## config.mk

```make
export PLATFORM = ihp-sg13g2
export DESIGN_NAME = gpio_responder
export DESIGN_NICKNAME = d
export VERILOG_FILES = /design/src/rtl/gpio_responder.sv
export SDC_FILE = /design/constraint.sdc
export NUM_CORES = 1
export LEC_CHECK = 0
export ABC_AREA = 1
export BUFFER_PORTS_ARGS = -buffer_cell sg13g2_buf_2
export CAP_MARGIN = 20
export CORE_MARGIN = 25
export CORE_UTILIZATION = 45
export DETAILED_ROUTE_END_ITERATION = 8
export GPL_TIMING_DRIVEN = 1
export PLACE_DENSITY = 0.74
export SYNTH_ARGS = -nofsm -noshare
export SYNTH_HDL_FRONTEND = slang
export SYNTH_SLANG_ARGS = --single-unit
```

## constraint.sdc

```tcl
create_clock -name clk_i -period 2.05 [get_ports clk_i]
set_input_delay 0.5125 -clock clk_i [delete_from_list [all_inputs] [get_ports clk_i]]
set_output_delay 0.5125 -clock clk_i [all_outputs]
set_load 0.01 [all_outputs]
```

## src/rtl/gpio_responder.sv

```systemverilog
// Memory-mapped GPIO responder for the rv32i data port: LEDs, 4-digit 7-seg scan,
// synchronized switches and debounced buttons with sticky rising-edge capture.
module gpio_responder #(
  parameter int DEB_CYCLES     = 1000000,
  parameter int REFRESH_CYCLES = 100000
) (
  input  logic        clk_i,
  input  logic        rst_i,
  input  logic        sel_i,
  input  logic [3:0]  addr_i,
  input  logic [31:0] write_i,
  input  logic        we_i,
  output logic [31:0] read_o,
  output logic [15:0] led_o,
  output logic [6:0]  seg_o,
  output logic [3:0]  an_o,
  input  logic [15:0] sw_i,
  input  logic        b0_i,
  input  logic        b1_i,
  input  logic        b2_i,
  input  logic        b3_i
);

  localparam int DW = (DEB_CYCLES > 1) ? $clog2(DEB_CYCLES) : 1;
  localparam int RW = (REFRESH_CYCLES > 1) ? $clog2(REFRESH_CYCLES) : 1;
  localparam logic [DW-1:0] DEB_LAST     = DW'(DEB_CYCLES - 1);
  localparam logic [RW-1:0] REFRESH_LAST = RW'(REFRESH_CYCLES - 1);
  localparam logic [31:0]   ID_VALUE     = 32'h6A10_0001;

  localparam logic [3:0] A_LED     = 4'd0;
  localparam logic [3:0] A_SEGVAL  = 4'd1;
  localparam logic [3:0] A_SEGCTRL = 4'd2;
  localparam logic [3:0] A_SW      = 4'd3;
  localparam logic [3:0] A_BTNLVL  = 4'd4;
  localparam logic [3:0] A_BTNEDGE = 4'd5;
  localparam logic [3:0] A_ID      = 4'd6;

  logic [15:0]   led_q, segval_q;
  logic [3:0]    segctrl_q, btnedge_q;
  logic [15:0]   sw_s1, sw_s2;
  logic [3:0]    btn_raw, btn_s1, btn_s2, btn_stable;
  logic [DW-1:0] deb_cnt [4];
  logic [3:0]    deb_done, btn_rise, edge_clr;
  logic [RW-1:0] scan_cnt;
  logic [1:0]    digit_idx;
  logic [3:0]    digit_val;
  logic          wr_en;

  function automatic logic [6:0] hex7(input logic [3:0] v);
    case (v)
      4'h0: hex7 = 7'h40;  4'h1: hex7 = 7'h79;  4'h2: hex7 = 7'h24;  4'h3: hex7 = 7'h30;
      4'h4: hex7 = 7'h19;  4'h5: hex7 = 7'h12;  4'h6: hex7 = 7'h02;  4'h7: hex7 = 7'h78;
      4'h8: hex7 = 7'h00;  4'h9: hex7 = 7'h10;  4'hA: hex7 = 7'h08;  4'hB: hex7 = 7'h03;
      4'hC: hex7 = 7'h46;  4'hD: hex7 = 7'h21;  4'hE: hex7 = 7'h06;  default: hex7 = 7'h0E;
    endcase
  endfunction

  assign btn_raw   = {b3_i, b2_i, b1_i, b0_i};
  assign wr_en     = sel_i & we_i;
  assign led_o     = led_q;
  assign digit_val = segval_q[{digit_idx, 2'b00} +: 4];

  // A button qualifies on the edge its count expires; a rise is that edge with sync=1.
  always_comb begin
    // NOTE: every combinational output gets a default first so no path infers a latch.
    deb_done = '0;
    for (int k = 0; k < 4; k++)
      deb_done[k] = (btn_s2[k] != btn_stable[k]) && (deb_cnt[k] == DEB_LAST);
    btn_rise = deb_done & btn_s2;
    edge_clr = (wr_en && addr_i == A_BTNEDGE) ? write_i[3:0] : 4'h0;
  end

  always_ff @(posedge clk_i) begin
    // NOTE: state registers use non-blocking assignment so all flops update together.
    if (!rst_i) begin
      led_q     <= '0;
      segval_q  <= '0;
      segctrl_q <= 4'hF;
      btnedge_q <= '0;
    end else begin
      if (wr_en) begin
        case (addr_i)
          A_LED:     led_q     <= write_i[15:0];
          A_SEGVAL:  segval_q  <= write_i[15:0];
          A_SEGCTRL: segctrl_q <= write_i[3:0];
          default:   ;
        endcase
      end
      // Set has priority over a write-1-to-clear on the same bit.
      btnedge_q <= (btnedge_q & ~edge_clr) | btn_rise;
    end
  end

  always_ff @(posedge clk_i) begin
    if (!rst_i) begin
      sw_s1      <= '0;
      sw_s2      <= '0;
      btn_s1     <= '0;
      btn_s2     <= '0;
      btn_stable <= '0;
      for (int k = 0; k < 4; k++) deb_cnt[k] <= '0;
    end else begin
      sw_s1  <= sw_i;
      sw_s2  <= sw_s1;
      btn_s1 <= btn_raw;
      btn_s2 <= btn_s1;
      for (int k = 0; k < 4; k++) begin
        if (btn_s2[k] == btn_stable[k]) begin
          deb_cnt[k] <= '0;
        end else if (deb_done[k]) begin
          deb_cnt[k]    <= '0;
          btn_stable[k] <= btn_s2[k];
        end else begin
          deb_cnt[k] <= deb_cnt[k] + 1'b1;
        end
      end
    end
  end

  always_ff @(posedge clk_i) begin
    if (!rst_i) begin
      scan_cnt  <= '0;
      digit_idx <= '0;
      an_o      <= 4'hF;
      seg_o     <= 7'h7F;
    end else begin
      if (scan_cnt == REFRESH_LAST) begin
        scan_cnt  <= '0;
        digit_idx <= digit_idx + 2'd1;
      end else begin
        scan_cnt <= scan_cnt + 1'b1;
      end
      if (segctrl_q[digit_idx]) begin
        an_o  <= ~(4'b0001 << digit_idx);
        seg_o <= hex7(digit_val);
      end else begin
        an_o  <= 4'hF;
        seg_o <= 7'h7F;
      end
    end
  end

  always_comb begin
    read_o = '0;
    if (sel_i) begin
      case (addr_i)
        A_LED:     read_o = {16'h0, led_q};
        A_SEGVAL:  read_o = {16'h0, segval_q};
        A_SEGCTRL: read_o = {28'h0, segctrl_q};
        A_SW:      read_o = {16'h0, sw_s2};
        A_BTNLVL:  read_o = {28'h0, btn_stable};
        A_BTNEDGE: read_o = {28'h0, btnedge_q};
        A_ID:      read_o = ID_VALUE;
        default:   read_o = '0;
      endcase
    end
  end

endmodule

```

# After elaboration in Yosys (flattened, before gate mapping)
# Memory sizes are Yosys's and may differ from the RTL's. A register that Yosys moved wholly into a read port is not among the register bits.
# Index checks and enable logic that the tools add are counted.
word_totals:
  out_inout_bits: 59
  wordCells: 146
  mem_count: 2
  ramBits: 80
  in_bits: 60
  ff_bits: 107
  mem_bits_ro: 112
classes:
  magnitude_cmp: 1
  mux: 62
  reduce_logical: 16
  n_bitwise: 23
  n_eq_ne: 19
  n_shift: 2
  add_sub_neg: 6
mem_list:
  columns: ["name", "depth", "width", "read_ports", "rd_ports_with_merged_regs", "write_ports", "line", "text"]
  rows:
  - ["(name not given)", 16, 7, 1, 1, 0, "50", "case (v)"]
  - ["deb_cnt", 4, 20, 4, 0, 4, "42", "logic [DW-1:0] deb_cnt [4];"]
op_table:
  columns: ["op", "n"]
  rows:
  - ["20-bit 2-to-1 mux", 12]
  - ["31-bit case mux with 7 select lines", 1]
  - ["20-bit by 1-bit adder with 20-bit output (second input constant)", 4]
  - ["20-bit == test (second input constant)", 4]
  - ["1-bit 2-to-1 mux", 46]
  - ["31-bit 2-to-1 mux", 1]
  - ["17-bit by 1-bit adder with 17-bit output (second input constant)", 1]
  - ["17-bit == test (second input constant)", 1]
  - ["2-bit AND reduction", 8]
  - ["16-bit by 5-bit variable part select with 4-bit output", 1]
  - ["4-bit by 3-bit == test with 1-bit output (second input constant)", 3]
  - ["1-bit OR", 12]
  - ["4-bit AND", 2]
  - ["4-bit by 2-bit == test with 1-bit output (second input constant)", 2]
  - ["4-bit NOT", 2]
  - ["1-bit logical AND", 5]
  - ["1-bit NOT", 5]
  - ["1-bit == test", 4]
  - ["4-bit by 1-bit == test with 1-bit output (second input constant)", 1]
  - ["4-bit logical NOT", 1]
  - ["4-bit 2-to-1 mux", 1]
  - ["1-bit != test", 4]
  - ["4-bit OR", 1]
  - ["1-bit by 2-bit left shift with 4-bit output (first input constant)", 1]
  - ["other kinds (6)", 6]

# Logic depth before layout (Yosys ltp)
# Gate-level depths: netlist of the first run.
# An unclocked memory read counts as a cell.
depth:
  ltp_word: 9
  mapped_depth: 15

# Worst setup path before layout of the first run
# Ideal clock, no wire load.
synth_timing:
  path_type: "input-to-output"
  start: "input port addr_i[2]"
  end: "output port read_o[11]"
  cell_stages: 6
  slack_ns: 0.319
  t_arrival_ns: 1.219
  cell_sequence: "nor2_1 > nor2b_1 > buf_1 > buf_1 > a22oi_1 > a21oi_1"
synth_via:
  elab_chain_len: 3
  word_cells_on_any_way: 9
  cone_classes: "eq/ne (6); mux (2); reduce/logical (1)"
synth_rtl:
  columns: ["item", "line", "text"]
  rows:
  - ["from (decl)", "10", "input logic [3:0] addr_i,"]
  - ["4-bit by 3-bit == test with 1-bit output (tied with other cells)", "146", "case (addr_i)"]
  - ["31-bit case mux with 7 select lines *", "146", null]
  - ["31-bit 2-to-1 mux *", "145", "if (sel_i) begin"]
  - ["to (decl)", "13", "output logic [31:0] read_o,"]
# Every way passes the cells marked *; elsewhere a longest branch is shown, timed or not.

# Worst setup path in the final report of the first run
layout_timing:
  start: "input port addr_i[0]"
  end: "output port read_o[13]"
# Same word-level chain as after synthesis.

==> results.yml, run 1 <==
status:
  status: "complete, but fails checks"
  violations: "max-fanout violations"
setup_path:
  cp.arrival_ps: 1430
  crit_required_ps: 1540
  path_buf_inv: 6
  cp_cell_sequence: "buf_2 > inv_1 > nor2_1 > nand2_1 > inv_2 > buf_4 > buf_1 > nand2_1 > a21oi_1 > buf_2"
  worstSetupPathType: "in2out"
  cpMaxStageDelayCell: "buf_4"
  crit_path_max_incr_delay_ps: 120
  cp_max_fo: 6
  critPathTopFamily: "buffers and inverters"
  crit_cells: 10
  crit_path_start_kind: "primary input"
  worstRegToRegCells: 11
  end_kind: "primary output"
route:
  first_pass_iters: 5
  drcViolationCount: 0
  vias: 7094
  vias_per_cell: 5.17
  route.antenna.remaining_nets: 0
  routed_wl_um: 28100
  routedWlPerCell_um: 20.5
  drt_iter0_drc: 392
power_and_ir_drop:
  power_leakage_nw: 1030
  swShare: 0.145
  p_seq_frac: 0.587
  p_comb_frac: 0.024
  p_int_w: 0.00754
  ir_drop_uv: 9060
  p_switching_w: 0.00127
  pwr-share-clk: 0.389
  p_per_area_nw_per_um2: 438
global_route:
  overflow: 0
  antenna_found_initial: 0
  grt_first_pass_wirelength_um: 44900
  gr-usage-all-layers: 0.0656
  grt_pass1_vias: 7181
  grt_max_degree: 17
place:
  placedCellCount: 1317
  place_congestion: 0.513
  io_buffers: 91
  post-dp-hpwl_um: 22200
timing:
  skew_ps: 4.27
  min_period_ps: 1940
  finalSetupViolations: 0
  finalHoldViolations: 0
  setup_tns_ps: 0
  finalCritPeriodShare: 0.947
  drv_fanout: 1
  rsz0062_at_grt: "no"
  relSlewSlack: 0.837
  final_max_slew_viol_count: 0
  fmax_ghz: 0.515
  tightest_slew_ps: 409
floorplan:
  pin_count: 119
  dieArea_um2: 57500
  die_height_um: 240
  taps: 0
  fp-row-count: 49
  start_util: 0.463
  fp.dieW_um: 240
  core_um2: 35000
logic_synthesis:
  synth.distinct_cells: 30
  synth-seq-cells: 194
  yosysWarningCount: 1
  synth_flop_cell: "dfrbpq_1"
  syn-instance-count: 1022
  syn_area_um2: 16200
  post_synth.cell_area_avg_um2: 15.9
  ys_seq_area_frac: 0.586
cells_and_area:
  drive_above_1_share: 0.142
  fin_util: 0.575
  final_cells: 1371
  syn_to_final_growth_pct: 24.1
  fill_cells: 1903
  final_nets: 1431
  diodes: 0
clock_network:
  cts.clk_slew.worst_paths_ps: 30
  cts.sinks: 194
  clkLatencyLatePin_ps: 370
  h-tree-depth: 5
  root_buffer: "buf_8"
  cts_buffer_depth: 3
  cts_tree: "built"
  cts_made_buffers: 49
flow_run:
  maxCapViolations: 0
hold_path:
  hold_depth: 2
  hp-class: "reg2reg"
## per-layer routing
layer / wire [um] / GRT usage / part of all wire / vias up
Metal2: 15600 / 0.170 / 0.56 / 3027
Metal1: - / - / - / 3920
Metal5: 24 / 0 / 0.00085 / -
Metal3: 11500 / 0.0983 / 0.41 / 145
Metal4: 956 / 0.00187 / 0.034 / 2
## what timing repair did
| action | CTS | global route |
|---|---|---|
| cloned | 0 | 0 |
| hold buffers | 0 | 0 |
| setup buffers | 0 | 3 |
| gates resized for setup | 1 | 3 |
| pin swaps | 0 | 4 |
| endpoints found under the setup margin | 1 | 17 |
## power groups by stage
stage	registers (W)	clock network, W	logic, W
6_report	0.00518	0.00343	0.000209
5_1_grt	0.00518	0.00365	0.000242
4_1_cts	0.00518	0.00349	0.000203
3_5_place_dp	0.00522	0	0.000202
3_3_place_gp	0.00522	0	0.000198
2_1_floorplan	0.00522	0	0.000123
## flip-flops by register name, indices dropped and copies added, names as in the netlist
| signal | flops |
|---|---|
| segval_q | 16 |
| seg_o | 7 |
| deb_cnt | 80 |
| led_o | 16 |
| an_o | 4 |
| sw_s2 | 16 |
| sw_s1 | 16 |
| btn_s2 | 4 |
| digit_idx | 2 |
| btn_stable | 4 |
| btn_s1 | 4 |
| btnedge_q | 4 |
| scan_cnt | 17 |
| segctrl_q | 4 |
## worst register-to-register path: stages, from the launching register on
cell and delay [ps]:
dfrbpq_1 200, nand2_2 70, nor3_2 130, nand4_1 220, nor3_2 160, nand3_1 170, nor3_2 160, nand3_1 220
nor3_2 170, nand2_2 80, nand2_1 40, nor2b_2 90
## synth_stat cells, types with 4 or more instances
cell      count  area (um2)
a21oi_1      64         581
a22oi_1      29         315
and2_1       15         136
and3_1        4        50.8
buf_1        47         341
dfrbpq_1    194        9500
inv_1       170         925
nand2_1     126         914
nand2_2      10         109
nand2b_1      4        36.3
nand3_1      22         200
nand3b_1      4        50.8
nand4_1      12         131
nor2_1      126         914
nor2_2        4        43.5
nor2b_1       7        63.5
nor2b_2       7        88.9
nor3_1       82         744
nor3_2       17         278
nor4_1        7        76.2
o21ai_1      57         517
xor2_1        5        72.6
## layout make-up
cell class	instances	area (um2)	area share
tie	205	1490	0.0739
clock inverter	2	10.9	0.000541
timing repair buffer	142	1250	0.0623
clock buffer	49	1500	0.0747
sequential	194	9500	0.472
multi-input combinational	609	5440	0.270
inverter	170	927	0.0461
## cells in the final DEF (no fill, tap or decap), types with 4 or more instances in the layout
master / n
buf_16: 16
nand3b_1: 4
tiehi: 194
and3_1: 4
buf_8: 35
inv_1: 171
a21oi_1: 64
nor2b_2: 9
buf_2: 97
nand2_2: 10
nor3_2: 17
a22oi_1: 29
nand4_1: 12
dfrbpq_1: 194
o21ai_1: 57
buf_1: 41
nand2b_1: 4
xor2_1: 5
nor4_1: 7
and2_1: 15
nand2_1: 126
nor2_2: 5
nor2_1: 125
nand3_1: 22
nor2b_1: 5
tielo: 11
nor3_1: 82
## worst paths after layout
path | start | end | slack (ps)
worst min register to register | sw_s1[12] | sw_s2[12] | 250
worst min-delay path | sw_s1[12] | sw_s2[12] | 250
worst max-delay path | addr_i[0] | read_o[13] | 110
worst max register to register | deb_cnt[2][0] | deb_cnt[2][19] | 220
## stage by stage
step	worst slack (ps)	instance area (um2)	total power [W]	hold slack [ps]
floorplan	319	17700	0.00534	241
global placement	3.37	18600	0.00542	244
detailed placement	-4.82	18600	0.00542	248
CTS	12.6	20100	0.00887	256
global route	3.25	20100	0.00907	255
finish	108	20100	0.00882	255
## cells by family (layout without fill, tap and decap cells)
family	count (synthesis)	in the layout	synth area share
buffers and inverters	217	363	0.0781
xor gates and xnor gates	6	6	0.00537
AOI/OAI and AO/OA	152	152	0.0889
DFF	194	194	0.586
other	2	205	0.000895
and+or+nand+nor	451	451	0.241
No activity file was read; power rests on OpenSTA's default activity.
==> inputs of run 2 (changes only) <==
--- a/config.mk
+++ b/config.mk
@@ -10,9 +10,11 @@
 export CAP_MARGIN = 20
 export CORE_MARGIN = 25
 export CORE_UTILIZATION = 45
+export CTS_CLUSTER_DIAMETER = 200
 export DETAILED_ROUTE_END_ITERATION = 8
 export GPL_TIMING_DRIVEN = 1
-export PLACE_DENSITY = 0.74
+export PLACE_DENSITY = 0.77
 export SYNTH_ARGS = -nofsm -noshare
 export SYNTH_HDL_FRONTEND = slang
 export SYNTH_SLANG_ARGS = --single-unit
+export TNS_END_PERCENT = 1
==> constraint.sdc (replaced) <==
create_clock -name clk_i -period 1.7 [get_ports clk_i]
set_input_delay 0.425 -clock clk_i [delete_from_list [all_inputs] [get_ports clk_i]]
set_output_delay 0.425 -clock clk_i [all_outputs]
set_load 0.01 [all_outputs]
==> run 2 against run 1 <==
Against the previous run: the run ends with max-fanout violations, negative setup slack unresolved; total power grew 21%; sequential share of layout area down 1.1 points; clock skew is 4.8 ps higher; first-iteration DRC count increased by 7.9%; die area did not move; clock-buffer cell count is the same; global-route usage increased by 0.31 points; sequential cell count stayed put.
==> results.yml, run 2 (synthesized netlist as in run 1, its figures left out) <==
status:
  status: "complete, but fails checks"
  violations: "max-fanout violations, negative setup slack"
timing:
  final_max_slew_viol_count: 0
  setup_slack_ps: -3.38
  relSlewSlack: 0.886
  finalCritPeriodShare: 1.00
  rsz0062_at_grt: "yes"
  min_period_ps: 1700
  setup_tns_ps: -4.10
  tightest_slew_ps: 287
  skew_ps: 9.04
  whs_ps: 202
  drv_fanout: 1
  finalHoldViolations: 0
  fmax_ghz: 0.587
  finalSetupViolations: 2
clock_network:
  h-tree-depth: 5
  cts_made_buffers: 49
  cts_buffer_depth: 3
  cts_tree: "built"
  cts.sinks: 194
  cts.clk_slew.worst_paths_ps: 30
  root_buffer: "buf_8"
  clkLatencyLatePin_ps: 370
  ctsHoldBuffers: 0
cells_and_area:
  top_register: "deb_cnt"
  final_nets: 1471
  final_cells: 1411
  diodes: 0
  fin_util: 0.588
  syn_to_final_growth_pct: 27.0
  largest_reg_flops: 80
  reg_top3: "deb_cnt (80), scan_cnt (17)"
  drive_above_1_share: 0.155
  layout_common_cells: "dfrbpq_1, tiehi, inv_1"
setup_path:
  cp_cell_sequence: "buf_2 > nor2_2 > nor2b_2 > buf_8 > buf_8 > buf_1 > a22oi_1 > a21oi_1 > buf_2"
  worstRegToRegCells: 12
  worstSetupPathType: "in2out"
  crit_required_ps: 1270
  cpMaxStageDelayCell: "nor2b_2"
  r2r_start: "deb_cnt[2][0]"
  cp.arrival_ps: 1280
  r2r-end: "deb_cnt[2][19]"
  rrSetupSlack_ps: 70
  crit_path_start_kind: "primary input"
  end_kind: "primary output"
  crit_path_max_incr_delay_ps: 150
  cp_max_fo: 5
  path_buf_inv: 5
  critPathTopFamily: "buffers and inverters"
power_and_ir_drop:
  p_comb_frac: 0.025
  ir_drop_uv: 10800
  swShare: 0.146
  p_per_area_nw_per_um2: 518
  p_int_w: 0.00911
  p_switching_w: 0.00156
  pwr-share-clk: 0.390
  power_leakage_nw: 1010
  p_seq_frac: 0.585
floorplan:
  dieArea_um2: 57500
  pin_count: 119
  fp-row-count: 49
  core_um2: 35000
  die_height_um: 240
  start_util: 0.463
  taps: 0
  fp.dieW_um: 240
route:
  drcViolationCount: 0
  routedWlPerCell_um: 20.9
  metal3_length_um: 11900
  vias_per_cell: 5.20
  wl_metal4_um: 1290
  routed_wl_um: 29500
  route.antenna.remaining_nets: 0
  wl_metal2_um: 16300
  vias: 7338
  first_pass_iters: 4
  drt_iter0_drc: 423
place:
  place_congestion: 0.518
  dpl_worst_slack_ps: -82.9
  placedCellCount: 1357
  io_buffers: 91
  post-dp-hpwl_um: 23000
global_route:
  overflow: 0
  busiest_layer: "Metal2"
  grt_first_pass_wirelength_um: 47100
  grt.metal2_usage: 0.180
  use_metal3: 0.103
  antenna_found_initial: 0
  grt_max_degree: 17
  gr-usage-all-layers: 0.0686
  grt_pass1_vias: 7409
  use_metal4: 0
hold_path:
  hold_end: "btn_s1[1]"
  hold_depth: 3
  min_from: "b1_i"
  hp-class: "in2reg"
flow_run:
  maxCapViolations: 0
==> run 2: stage by stage <==
stage,area (um2),total power [W]
finish,20600,0.0107
global route,20600,0.0110
CTS,20500,0.0107
detailed placement,18900,0.00655
global placement,18900,0.00654
floorplan,17700,0.00644
==> run 2: power groups by stage <==
stage / clock network [W] / logic (W) / registers (W)
finish: 0.00416 / 0.000271 / 0.00624
global route: 0.00440 / 0.000309 / 0.00624
CTS: 0.00423 / 0.000254 / 0.00624
detailed placement: 0 / 0.000252 / 0.00630
global placement: 0 / 0.000248 / 0.00630
floorplan: 0 / 0.000148 / 0.00629
==> run 2: layer usage <==
metal   vias up  share of wire
Metal5        -              0
Metal4        2          0.044
Metal3      197           0.40
Metal2     3128           0.55
Metal1     4011              -
==> run 2: what timing repair did <==
action,CTS,global route
setup buffers,1,2
cloned,0,0
setup endpoints to repair,15,75
gates resized for setup,2,27
pin swaps,0,3
==> run 2: worst reg2reg max path: stages, from the launching register on <==
cell      delay (ps)
dfrbpq_1         200
nand2_2           70
nor3_2            90
nand4_1          220
nor3_2           120
nand3_1          130
nor3_2           110
nand3_1          110
buf_4            100
nor3_2           140
nand2_2           80
nand2_1           50
nor2b_2           90
==> run 2: final cells by class <==
cell class                      instances  area, um2
Fill cell                            1841      14400
Sequential cell                       194       9500
Multi-Input combinational cell        609       5510
Timing Repair Buffer                  182       1650
Clock buffer                           49       1500
Tie cell                              205       1490
Inverter                              170        931
Clock inverter                          2       10.9
==> run 2: worst max-delay path by stage <==
stage / depth (start not counted) / startpoint / end / slack [ps]
6_report: 9 / addr_i[3] / read_o[11] / -3
3_3_place_gp: 8 / addr_i[2] / read_o[1] / -80
4_1_cts: 9 / addr_i[2] / read_o[12] / -4
5_1_grt: 9 / addr_i[3] / read_o[3] / -70
2_1_floorplan: 6 / addr_i[2] / read_o[11] / 140
3_5_place_dp: 8 / addr_i[2] / read_o[1] / -80
==> inputs of run 3 (changes only) <==
--- a/config.mk
+++ b/config.mk
@@ -6,14 +6,14 @@
 export NUM_CORES = 1
 export LEC_CHECK = 0
 export ABC_AREA = 1
-export BUFFER_PORTS_ARGS = -buffer_cell sg13g2_buf_2
 export CAP_MARGIN = 20
 export CORE_MARGIN = 25
 export CORE_UTILIZATION = 45
 export CTS_CLUSTER_DIAMETER = 200
 export DETAILED_ROUTE_END_ITERATION = 8
+export DONT_BUFFER_PORTS = 1
 export GPL_TIMING_DRIVEN = 1
-export PLACE_DENSITY = 0.77
+export PLACE_DENSITY = 0.73
 export SYNTH_ARGS = -nofsm -noshare
 export SYNTH_HDL_FRONTEND = slang
 export SYNTH_SLANG_ARGS = --single-unit
==> run 3 against run 2 <==
Against the previous run: the flow finishes with violations (max-fanout violations); clock power is essentially flat; final cell count fell by 7.9%; final area down 5.2%; critical path depth down 1; largest cell class unchanged; via count down 4.8%; total power shrank 1.0%; combinational power fell by 34%; first-iteration DRC count fell by 9.7%; register-to-register slack improved by 50 ps; critical path type unchanged; clock skew fell by 5.2 ps; sequential power hardly changed; worst setup slack better by 110 ps.
==> results.yml, run 3 (synthesized netlist as in run 1, its figures left out) <==
flow_run:
  maxCapViolations: 0
status:
  violations: "max-fanout violations"
  status: "complete, but fails checks"
timing:
  relSlewSlack: 0.890
  finalSetupViolations: 0
  tightest_slew_ps: 275
  rsz0062_at_grt: "yes"
  finalCritPeriodShare: 0.940
  min_period_ps: 1600
  finalHoldViolations: 0
  skew_ps: 3.80
  final_max_slew_viol_count: 0
  fmax_ghz: 0.626
  drv_fanout: 1
  setup_tns_ps: 0
floorplan:
  die_height_um: 240
  core_um2: 35000
  pin_count: 119
  start_util: 0.463
  fp-row-count: 49
  dieArea_um2: 57500
  fp.dieW_um: 240
  taps: 0
global_route:
  grt_max_degree: 81
  antenna_found_initial: 0
  grt_pass1_vias: 7019
  grt_first_pass_wirelength_um: 43700
  overflow: 0
  gr-usage-all-layers: 0.0640
setup_path:
  cp_max_fo: 7
  crit_start: "addr_i[0]"
  r2r_start: "deb_cnt[1][0]"
  cp.arrival_ps: 1170
  end_kind: "primary output"
  worstSetupPathType: "in2out"
  crit_path_start_kind: "primary input"
  crit_required_ps: 1270
place:
  placedCellCount: 1245
  io_buffers: 0
  place_congestion: 0.528
  placed_area_um2: 17900
  post-dp-hpwl_um: 21400
route:
  metal3_length_um: 11400
  vias: 6989
  first_pass_iters: 5
  wl_metal2_um: 15200
  routedWlPerCell_um: 21.4
  top_layer: "Metal4"
  route.antenna.remaining_nets: 0
  vias_per_cell: 5.38
  routed_wl_um: 27800
  drcViolationCount: 0
  wl_metal4_um: 1220
  drt_iter0_drc: 382
power_and_ir_drop:
  pwr-share-clk: 0.391
  p_seq_frac: 0.592
  swShare: 0.142
  p_comb_frac: 0.017
  p_switching_w: 0.00150
  p_int_w: 0.00906
  power_leakage_nw: 1060
  p_per_area_nw_per_um2: 541
  ir_drop_uv: 8930
clock_network:
  h-tree-depth: 5
  cts.clk_slew.worst_paths_ps: 30
  cts_tree: "built"
  cts_made_buffers: 49
  ctsHoldBuffers: 0
  root_buffer: "buf_8"
  cts_buffer_depth: 3
  clkLatencyLatePin_ps: 370
  cts.sinks: 194
cells_and_area:
  final_cells: 1299
  post-route-cell-area_um2: 19500
  drive_above_1_share: 0.0931
  largest_reg_flops: 80
  diodes: 0
  top_register: "deb_cnt"
  reg_top3: "deb_cnt (80), scan_cnt (17)"
  fill_cells: 1912
  multi_input_area_um2: 5500
  seq_area_um2: 9500
  layout_common_cells: "dfrbpq_1, tiehi, inv_1"
  final_nets: 1359
  syn_to_final_growth_pct: 20.5
hold_path:
  hp-class: "in2reg"
  min_from: "b1_i"
[run 3: layer usage]
| metal | vias up | global-route usage |
|---|---|---|
| Metal5 | - | 0 |
| Metal4 | 0 | 0.00352 |
| Metal3 | 155 | 0.0970 |
| Metal2 | 3046 | 0.163 |
| Metal1 | 3788 | - |
[run 3: worst max-delay path, stage by stage]
cell     delay, ps
inv_1           40
nor2_1         100
nand2_1        100
inv_2           80
buf_8          100
buf_8           70
a22oi_1         70
a21oi_1        180
[run 3: path summary, 6_finish.rpt]
| kind | slack, ps | cells after the start | endpoint |
|---|---|---|---|
| max reg2reg | 120 | 11 | deb_cnt[1][19] |
| min reg2reg | 250 | 2 | sw_s2[13] |
| min | 140 | 2 | btn_s1[1] |
| max | 100 | 8 | read_o[5] |
[run 3: area by class of cell]
| cell class | count | share of cell area |
|---|---|---|
| Clock buffer | 49 | 0.0770 |
| Timing Repair Buffer | 70 | 0.0307 |
| Multi-Input combinational cell | 609 | 0.281 |
| Tie cell | 205 | 0.0762 |
| Sequential cell | 194 | 0.487 |
| Clock inverter | 2 | 0.000557 |
| Inverter | 170 | 0.0475 |
[run 3: power groups by stage]
stage	Clock (W)	Sequential (W)	Combinational (W)
final	0.00413	0.00625	0.000178
after global routing	0.00438	0.00625	0.000209
after CTS	0.00419	0.00625	0.000167
after detailed placement	0	0.00630	0.000165
after global placement	0	0.00630	0.000161
after floorplan	0	0.00629	0.000148
[run 3: repair_timing]
| action | 4_1_cts | 5_1_grt |
|---|---|---|
| pin swaps | 0 | 3 |
| setup endpoints to repair | 4 | 44 |
| resized for setup | 2 | 17 |
| setup buffers | 0 | 3 |
[run 3: stage by stage]
| stage | utilization | setup WS (ps) | total power, W | hold slack (ps) |
|---|---|---|---|---|
| 3_3_place_gp | 0.511 | 44.7 | 0.00647 | 246 |
| 6_report | 0.558 | 102 | 0.0106 | 138 |
| 2_1_floorplan | - | 144 | 0.00644 | 241 |
| 4_1_cts | 0.555 | 13.0 | 0.0106 | 113 |
| 3_5_place_dp | 0.511 | 11.0 | 0.00647 | 248 |
| 5_1_grt | 0.558 | -54.2 | 0.0108 | 112 |
